--- src/rtl/spp_run_sequencer.sv ---
// -----------------------------------------------------------------------------
// spp_run_sequencer
//
// Drives a batch of go pulses to a single go/done/result responder, one run at
// a time. For each run it measures the number of cycles from go to done and
// stores {result, latency} in a small first-word-fall-through FIFO.
//
// Ports
//   clk          rising-edge clock
//   reset        synchronous active-low reset
//   start        batch request, only accepted while idle
//   num_runs     number of runs in the batch, latched when start is accepted
//   go_o         one-cycle go pulse to the responder
//   done_i       responder completion flag
//   result_i     responder result, valid while done_i is high
//   rd_en        pop the FIFO head (ignored while empty)
//   rd_data      {result, latency} at the FIFO head, zero while empty
//   fifo_empty   FIFO holds no entries
//   fifo_full    FIFO holds DEPTH entries
//   busy         sequencer is not idle
//   batch_done   one-cycle pulse when a batch completes normally
//   timeout_err  sticky abort flag, cleared by the next accepted start
// -----------------------------------------------------------------------------
module spp_run_sequencer #(
  parameter int RESULT_W = 16,
  parameter int LAT_W    = 12,
  parameter int DEPTH    = 4,
  parameter int TIMEOUT  = 1000
) (
  input  logic                      clk,
  input  logic                      reset,
  input  logic                      start,
  input  logic [7:0]                num_runs,
  output logic                      go_o,
  input  logic                      done_i,
  input  logic [RESULT_W-1:0]       result_i,
  input  logic                      rd_en,
  output logic [RESULT_W+LAT_W-1:0] rd_data,
  output logic                      fifo_empty,
  output logic                      fifo_full,
  output logic                      busy,
  output logic                      batch_done,
  output logic                      timeout_err
);

  localparam int ENTRY_W = RESULT_W + LAT_W;
  localparam int PTR_W   = (DEPTH > 1) ? $clog2(DEPTH) : 1;
  localparam int CNT_W   = $clog2(DEPTH + 1);

  localparam logic [LAT_W-1:0] TIMEOUT_L = LAT_W'(TIMEOUT);
  localparam logic [CNT_W-1:0] DEPTH_L   = CNT_W'(DEPTH);

  localparam logic [1:0] S_IDLE  = 2'd0;
  localparam logic [1:0] S_ISSUE = 2'd1;
  localparam logic [1:0] S_WAIT  = 2'd2;
  localparam logic [1:0] S_STORE = 2'd3;

  // Sequencer state
  logic [1:0]          state_q, state_d;
  logic [7:0]          rem_q, rem_d;
  logic [LAT_W-1:0]    lat_q, lat_d;
  logic [LAT_W-1:0]    lat_inc;
  logic [RESULT_W-1:0] res_q, res_d;
  logic                go_q, busy_q;
  logic                batch_done_q, batch_done_d;
  logic                timeout_err_q, timeout_err_d;

  // FIFO state
  logic [ENTRY_W-1:0]  mem_q [DEPTH];
  logic [PTR_W-1:0]    wr_ptr_q, rd_ptr_q;
  logic [CNT_W-1:0]    count_q;
  logic                push, pop;

  assign lat_inc = lat_q + LAT_W'(1);

  // ---------------------------------------------------------------------------
  // Next-state logic
  // ---------------------------------------------------------------------------
  // NOTE: every signal assigned here gets a default first, so no path through
  // the case statement can leave a value unassigned and infer a latch.
  always_comb begin
    state_d       = state_q;
    rem_d         = rem_q;
    lat_d         = lat_q;
    res_d         = res_q;
    timeout_err_d = timeout_err_q;
    batch_done_d  = 1'b0;
    push          = 1'b0;

    case (state_q)
      S_IDLE: begin
        if (start) begin
          rem_d         = num_runs;
          timeout_err_d = 1'b0;
          if (num_runs == 8'd0) begin
            batch_done_d = 1'b1;
          end else begin
            state_d = S_ISSUE;
          end
        end
      end

      S_ISSUE: begin
        lat_d   = '0;
        state_d = S_WAIT;
      end

      S_WAIT: begin
        // lat_q ends up holding the latency of the completed run, so the
        // FIFO entry can be built straight from res_q/lat_q in STORE.
        lat_d = lat_inc;
        if (done_i) begin
          res_d   = result_i;
          state_d = S_STORE;
        end else if (lat_inc == TIMEOUT_L) begin
          timeout_err_d = 1'b1;
          rem_d         = '0;
          state_d       = S_IDLE;
        end
      end

      S_STORE: begin
        // A full FIFO still accepts the entry if the head is popped this cycle.
        if (!fifo_full || rd_en) begin
          push  = 1'b1;
          rem_d = rem_q - 8'd1;
          if (rem_q == 8'd1) begin
            state_d      = S_IDLE;
            batch_done_d = 1'b1;
          end else begin
            state_d = S_ISSUE;
          end
        end
      end

      default: state_d = S_IDLE;
    endcase
  end

  // NOTE: state registers use non-blocking assignments so every flop samples
  // the values from before this edge, independent of statement order.
  always_ff @(posedge clk) begin
    if (!reset) begin
      state_q       <= S_IDLE;
      rem_q         <= '0;
      lat_q         <= '0;
      res_q         <= '0;
      go_q          <= 1'b0;
      busy_q        <= 1'b0;
      batch_done_q  <= 1'b0;
      timeout_err_q <= 1'b0;
    end else begin
      state_q       <= state_d;
      rem_q         <= rem_d;
      lat_q         <= lat_d;
      res_q         <= res_d;
      go_q          <= (state_d == S_ISSUE);
      busy_q        <= (state_d != S_IDLE);
      batch_done_q  <= batch_done_d;
      timeout_err_q <= timeout_err_d;
    end
  end

  assign go_o        = go_q;
  assign busy        = busy_q;
  assign batch_done  = batch_done_q;
  assign timeout_err = timeout_err_q;

  // ---------------------------------------------------------------------------
  // FWFT FIFO
  // ---------------------------------------------------------------------------
  assign fifo_empty = (count_q == '0);
  assign fifo_full  = (count_q == DEPTH_L);
  assign pop        = rd_en && !fifo_empty;
  assign rd_data    = fifo_empty ? '0 : mem_q[rd_ptr_q];

  always_ff @(posedge clk) begin
    if (!reset) begin
      wr_ptr_q <= '0;
      rd_ptr_q <= '0;
      count_q  <= '0;
    end else begin
      if (push) wr_ptr_q <= wr_ptr_q + PTR_W'(1);
      if (pop)  rd_ptr_q <= rd_ptr_q + PTR_W'(1);
      case ({push, pop})
        2'b10:   count_q <= count_q + CNT_W'(1);
        2'b01:   count_q <= count_q - CNT_W'(1);
        default: count_q <= count_q;
      endcase
    end
  end

  // NOTE: the storage array has no reset; the occupancy count alone decides
  // which slots are valid, and rd_data is forced to zero while empty.
  always_ff @(posedge clk) begin
    if (push) mem_q[wr_ptr_q] <= {res_q, lat_q};
  end

endmodule

--- config.mk ---
export PLATFORM = asap7
export DESIGN_NAME = spp_run_sequencer
export DESIGN_NICKNAME = d
export VERILOG_FILES = /design/src/rtl/spp_run_sequencer.sv
export SDC_FILE = /design/constraint.sdc
export NUM_CORES = 1
export LEC_CHECK = 0
export BUFFER_PORTS_ARGS = -buffer_cell BUFx3_ASAP7_75t_R
export CELL_PAD_IN_SITES_DETAIL_PLACEMENT = 1
export CELL_PAD_IN_SITES_GLOBAL_PLACEMENT = 1
export CORE_ASPECT_RATIO = 0.6
export CORE_MARGIN = 1
export CORE_UTILIZATION = 48
export CORNER = WC
export DETAILED_ROUTE_END_ITERATION = 7
export GPL_ROUTABILITY_DRIVEN = 0
export PLACE_DENSITY_LB_ADDON = 0.05
export SLEW_MARGIN = 30
export SYNTH_ARGS = -nofsm -noshare
export SYNTH_HDL_FRONTEND = slang
export SYNTH_SLANG_ARGS = --single-unit
--- constraint.sdc ---
# times in ps, capacitances in fF
create_clock -name clk -period 610 [get_ports clk]
set_input_delay 61 -clock clk [delete_from_list [all_inputs] [get_ports clk]]
set_output_delay 61 -clock clk [all_outputs]
set_load 0.5 [all_outputs]
==> run_results.csv, run 1 <==
group,metric,value,unit
outcome,status,"finished clean",
global_routing,overflow,0,
die,start_util,48.70,%
synth,syn_area_per_cell,0.1272,um2
clock_tree,clock_latency,125,ps
pwr,vdd_drop_max,1.651,mV
sta,rsz0062_at_grt,"no",
detailed_routing,wl_m3,1138,um
sta,fin_setup_tns,0,ps
synth,postSynthCellCount,909,
sta,fin_crit,589.8,ps
clock_tree,numCtsBuffers,17,
synth,yosysWarnings,1,
die,core_area,237.4,um2
detailed_routing,drt_iter0_markers,193,
critical_path,cp-start-kind,"flip-flop",
detailed_routing,drc_errors,0,
synth,ys.flop_type,"DFFHQNx1",
placed_design,io_buffers,62,
cells_and_area,final_nets,986,
sta,max_slew_margin,31.90,%
hold_path,min_path_type,"in2reg",
die,ios,63,
sta,finalHoldViolCount,0,
synth,synth-seq-area-share,41.12,%
global_routing,grt_usage,10.15,%
clock_tree,cts_setup_buffers,0,
critical_path,r2r_slack,20,ps
synth,synth_seq_cells,163,
critical_path,critical_path_arrival,707,ps
critical_path,criticalPathCategory,"reg2reg",
pwr,power_density,5571,nW/um2
critical_path,crit_start,"lat_q[1]$_SDFFE_PN0P_",
detailed_routing,drt_pass1_iterations,4,
detailed_routing,vias,8168,
sta,tightest_slew,217.9,ps
cells_and_area,drive_gt1_share,41.44,%
synth,netlist_area,115.6,um2
clock_tree,root_buffer,"BUFx4",
die,num_rows,44,
sta,finalCritPeriodShare,96.69,%
sta,hold_ws,9.731,ps
hold_path,min-delay-start,"result_i[7]",
detailed_routing,wirelength_m2,1178,um
clock_tree,clockBufferDepth,2,
synth,yosysUniqueCellTypes,33,
pwr,p_leak,1.754,uW
run,drv_cap,0,
detailed_routing,wl_m4,174,um
clock_tree,tritoncts,"built",
placed_design,place_hpwl,1728,um
clock_tree,clock-sinks,163,
cells_and_area,diodes,0,
synth,synth_fp_nets,938,
global_routing,grt_pass1_wl,3958,um
sta,setup_viol,0,
synth,synth_async_sr_flop_share,0,%
critical_path,crit_fanout,16,
critical_path,crit_required,727,ps
clock_tree,cts.clk_slew.worst_paths,23,ps
clock_tree,htree_levels,4,
detailed_routing,viasPerCell,7.720,
critical_path,worstSetupEndpointType,"flip-flop",
sta,finClkSkew,7.244,ps
global_routing,grt_max_degree,47,
sta,fmaxAchievable,1.695,GHz
sta,finalMaxSlewViolations,0,
hold_path,holdPathStages,3,
detailed_routing,totalWireLength,2539,um
die,die_h,14.02,um
critical_path,reg2reg_from,"lat_q[1]$_SDFFE_PN0P_",
detailed_routing,routedWlPerCell,2.400,um
global_routing,grt_pass1_vias,7647,
critical_path,rr_worst_depth,6,
cells_and_area,area_growth,9.498,%
die,die_w,22.03,um
die,die_area,308.9,um2
detailed_routing,antenna_left,0,
-- metal layers --
metal | share of wire, % | GRT usage, %
M6 | 0 | 0
M7 | 0 | 0
M3 | 45 | 18.64
M4 | 6.9 | 2.675
M2 | 46 | 26.06
M5 | 1.9 | 2.078
-- flip-flops by register name, summed over array words and instances, names as in the netlist, named ones only --
name and count:
state_q 2, count_q 3, mem_q 112, busy 1
timeout_err 1, batch_done 1, rem_q 8, lat_q 12
rd_ptr_q 2, wr_ptr_q 2, res_q 16, go_o 1
-- cell usage in the layout, fill, tap and decap left out, types with 41 or more instances in the layout --
cell type,count
AND3x1,55
OA211x2,78
BUFx3,66
DFFHQNx1,161
BUFx2,55
INVx1,89
NAND2x1,154
OA21x2,122
AOI21x1,41
-- per-stage QoR --
stage	std cells	setup WS, ps	total power (uW)	area (um2)	utilization [%]
after floorplan	909	80.54	463.0	115.6	-
after global placement	998	46.33	478.6	118.9	50.10
after detailed placement	998	34.75	482.1	118.9	50.10
after CTS	1047	3.224	707.3	125.6	52.92
after global routing	1058	0.7801	725.1	126.6	53.32
final	1058	20.19	705.1	126.6	53.32
-- power by group --
part | internal, uW | total (uW) | switching, uW | leakage, uW
registers | 309 | 340 | 30.9 | 0.457
logic | 86.9 | 136 | 48.1 | 1.19
clock network | 139 | 229 | 89.9 | 0.108
total | 534 | 705 | 169 | 1.75
-- cells in the mapped netlist, types with 2 or more instances --
cell | count | share of area (%)
OR4x2 | 3 | 0.30
OA211x2 | 78 | 7.9
AO221x2 | 5 | 0.69
OR5x1 | 5 | 0.50
DFFHQNx1 | 163 | 41
AOI21x1 | 41 | 4.1
AO21x1 | 15 | 1.1
INVx1 | 89 | 3.4
NOR2x1 | 8 | 0.61
XNOR2x2 | 7 | 0.97
AO32x1 | 6 | 0.61
AND4x1 | 5 | 0.44
NAND2x1 | 154 | 12
BUFx2 | 84 | 5.3
AO221x1 | 2 | 0.25
OA21x2 | 122 | 11
OR3x1 | 16 | 1.2
OR4x1 | 2 | 0.18
AND2x2 | 20 | 1.5
AND3x2 | 3 | 0.26
OAI21x1 | 6 | 0.61
BUFx6f | 4 | 0.50
OR2x2 | 7 | 0.53
AND3x1 | 55 | 4.2
-- layout make-up --
cell class / instances / area [um2]
fillers: 1596 / 110.8
well taps: 88 / 2.566
inverters: 89 / 3.893
flip-flops and latches: 163 / 47.57
clock buffers: 32 / 5.438
multi-input cells: 567 / 57.08
repair buffers: 119 / 10.02
-- worst max-delay path, cell delays in order (launching register included) --
cell and delay (ps):
DFFHQNx1 109, OR3x1 70, OR5x1 76, OR5x1 89, AO221x1 122, AO221x2 81, AND3x2 30
-- worst paths after layout --
check | end
setup reg to reg | rem_q[7]$_SDFFE_PN0P_
setup / recovery | rem_q[7]$_SDFFE_PN0P_
hold / removal | res_q[7]$_SDFFE_PN0P_
hold reg to reg | mem_q[1][15]$_DFFE_PP_
-- timing repair --
action                                  CTS  global route
hold buffers                             17             9
endpoints found under the setup margin    0            16
endpoints found under the hold margin    17             9
resized for setup                         0             1
-- cell families (layout without fill, tap and decap cells) --
logic type | count (synthesis) | in the layout | synth area share [%]
AO/OA/AOI/OAI | 279 | 279 | 26.66
XOR/XNOR | 8 | 8 | 1.110
buffers and inverters | 179 | 240 | 9.498
flip-flops | 163 | 163 | 41.12
AND/OR/NAND/NOR | 280 | 280 | 21.61
Power figures use the tool's default switching activity.
==> run 2: changes to the inputs <==
--- a/config.mk
+++ b/config.mk
@@ -5,14 +5,14 @@
 export SDC_FILE = /design/constraint.sdc
 export NUM_CORES = 1
 export LEC_CHECK = 0
-export BUFFER_PORTS_ARGS = -buffer_cell BUFx3_ASAP7_75t_R
 export CELL_PAD_IN_SITES_DETAIL_PLACEMENT = 1
 export CELL_PAD_IN_SITES_GLOBAL_PLACEMENT = 1
 export CORE_ASPECT_RATIO = 0.6
 export CORE_MARGIN = 1
-export CORE_UTILIZATION = 48
+export CORE_UTILIZATION = 50
 export CORNER = WC
 export DETAILED_ROUTE_END_ITERATION = 7
+export DONT_BUFFER_PORTS = 1
 export GPL_ROUTABILITY_DRIVEN = 0
 export PLACE_DENSITY_LB_ADDON = 0.05
 export SLEW_MARGIN = 30
==> run_results.csv, run 2 (synthesized netlist as in run 1, its figures left out) <==
group,metric,value,unit
placed_design,place_hpwl,1689,um
sta,finClkSkew,8.681,ps
cells_and_area,area_growth,8.010,%
cells_and_area,reg_top3,"mem_q x112, res_q x16, lat_q x12",
die,num_rows,43,
cells_and_area,drive_gt1_share,39.68,%
sta,finalHoldViolCount,0,
detailed_routing,totalWireLength,2523,um
run,drv_cap,0,
critical_path,r2r_end,"rem_q[0]$_SDFFE_PN0P_",
die,die_w,21.63,um
clock_tree,htree_levels,4,
sta,setup_viol,0,
clock_tree,numCtsBuffers,17,
sta,tightest_slew,185.4,ps
placed_design,io_buffers,0,
die,die_area,298.0,um2
detailed_routing,routedWlPerCell,2.459,um
critical_path,critical_path_arrival,689,ps
pwr,power_density,5869,nW/um2
detailed_routing,antenna_left,0,
detailed_routing,vias,8099,
pwr,vdd_drop_max,2.899,mV
critical_path,r2r_slack,39,ps
detailed_routing,drt_pass1_iterations,4,
detailed_routing,drt_iter0_markers,187,
hold_path,min_path_type,"in2reg",
clock_tree,clockBufferDepth,2,
sta,finalMaxSlewViolations,0,
sta,fin_crit,571.2,ps
global_routing,grt_usage,10.40,%
die,die_h,13.78,um
hold_path,holdPathStages,3,
sta,rsz0062_at_grt,"no",
critical_path,worstSetupEndpointType,"flip-flop",
clock_tree,tritoncts,"built",
clock_tree,clock_latency,127,ps
cells_and_area,mostFrequentLayoutCells,"161 x DFFHQNx1, 154 x NAND2x1, 122 x OA21x2",
clock_tree,clock-sinks,163,
die,ios,63,
sta,worst_slack,38.84,ps
cells_and_area,layout_commonest_cell,"DFFHQNx1",
hold_path,hold-path-endpoint,"res_q[2]$_SDFFE_PN0P_",
die,core_area,227.6,um2
cells_and_area,final_nets,956,
sta,fmaxAchievable,1.751,GHz
critical_path,reg2reg_from,"lat_q[2]$_SDFFE_PN0P_",
sta,max_slew_margin,42.07,%
global_routing,grt_pass1_wl,3917,um
critical_path,rr_worst_depth,6,
outcome,status,"finished clean",
cells_and_area,largest_reg_flops,112,
cells_and_area,largest-register,"mem_q",
clock_tree,cts.clk_slew.worst_paths,25,ps
global_routing,grt_max_degree,47,
global_routing,overflow,0,
sta,fin_setup_tns,0,ps
placed_design,dp_slack,20.19,ps
die,start_util,50.79,%
detailed_routing,viasPerCell,7.894,
critical_path,crit_fanout,16,
clock_tree,cts_setup_buffers,0,
detailed_routing,drc_errors,0,
critical_path,cp-start-kind,"flip-flop",
critical_path,criticalPathCategory,"reg2reg",
hold_path,min-delay-start,"result_i[2]",
global_routing,grt_pass1_vias,7571,
cells_and_area,diodes,0,
critical_path,crit_required,728,ps
clock_tree,root_buffer,"BUFx4",
sta,finalCritPeriodShare,93.63,%
pwr,p_leak,1.706,uW
-- run 2: cell types whose count changed in the layout (fill, tap and decap cells not counted), sizes merged --
cell / change
INV: +6
BUF: -36
-- run 2: area by class of cell --
cell class / instances / area (um2)
Fill cell: 1542 / 102.7
Multi-Input combinational cell: 567 / 57.10
Timing Repair Buffer: 89 / 7.319
Sequential cell: 163 / 47.57
Tap cell: 86 / 2.508
Clock inverter: 6 / 0.4957
Clock buffer: 26 / 5.963
Inverter: 89 / 3.893
-- run 2: how the worst max path moves through the flow --
| stage | from | to | depth (start not counted) |
|---|---|---|---|
| finish | lat_q[2]$_SDFFE_PN0P_ | rem_q[0]$_SDFFE_PN0P_ | 6 |
| global route | count_q[1]$_SDFFE_PN0P_ | rd_data[24] | 4 |
| CTS | lat_q[2]$_SDFFE_PN0P_ | rem_q[0]$_SDFFE_PN0P_ | 6 |
| detailed placement | lat_q[2]$_SDFFE_PN0P_ | rem_q[4]$_SDFFE_PN0P_ | 6 |
| global placement | lat_q[2]$_SDFFE_PN0P_ | rem_q[7]$_SDFFE_PN0P_ | 6 |
| floorplan | lat_q[1]$_SDFFE_PN0P_ | rem_q[7]$_SDFFE_PN0P_ | 9 |
-- run 2: routing by layer --
layer | part of all wire (%) | routed length [um] | global-route usage, %
M2 | 45 | 1141 | 26.36
M5 | 2.1 | 54 | 2.347
M4 | 7.7 | 194 | 3.530
M6 | 0 | 0 | 0
M7 | 0 | 0 | 0
M3 | 45 | 1133 | 18.84
-- run 2: timing repair --
| action | 4_1_cts | 5_1_grt |
|---|---|---|
| hold buffers | 44 | 9 |
| endpoints found under the setup margin | 0 | 5 |
| resized for setup | 0 | 1 |
| endpoints found under the hold margin | 51 | 9 |
-- run 2: critical path, stage by stage, from the launching register on --
cell and delay [ps]:
DFFHQNx1 101, OR5x1 119, OA31x2 52, OR5x1 87, AO221x2 101, AO221x2 70, AND3x1 28
-- run 2: power breakdown --
group / internal [uW] / switching [uW]
Sequential: 308 / 31.1
Combinational: 81.4 / 46.1
Clock: 166 / 98.0
Total: 556 / 175
-- run 2: through the flow --
stage | cell area [um2] | utilization [%] | power [uW] | hold slack, ps | std cells
after floorplan | 115.6 | - | 463.0 | 79.28 | 909
after global placement | 113.7 | 49.95 | 467.6 | 68.56 | 935
after detailed placement | 113.7 | 49.95 | 471.3 | 68.74 | 935
after CTS | 123.3 | 54.20 | 734.3 | 2.061 | 1011
after global routing | 124.8 | 54.86 | 753.1 | 0.1992 | 1026
final | 124.8 | 54.86 | 732.7 | 10.94 | 1026
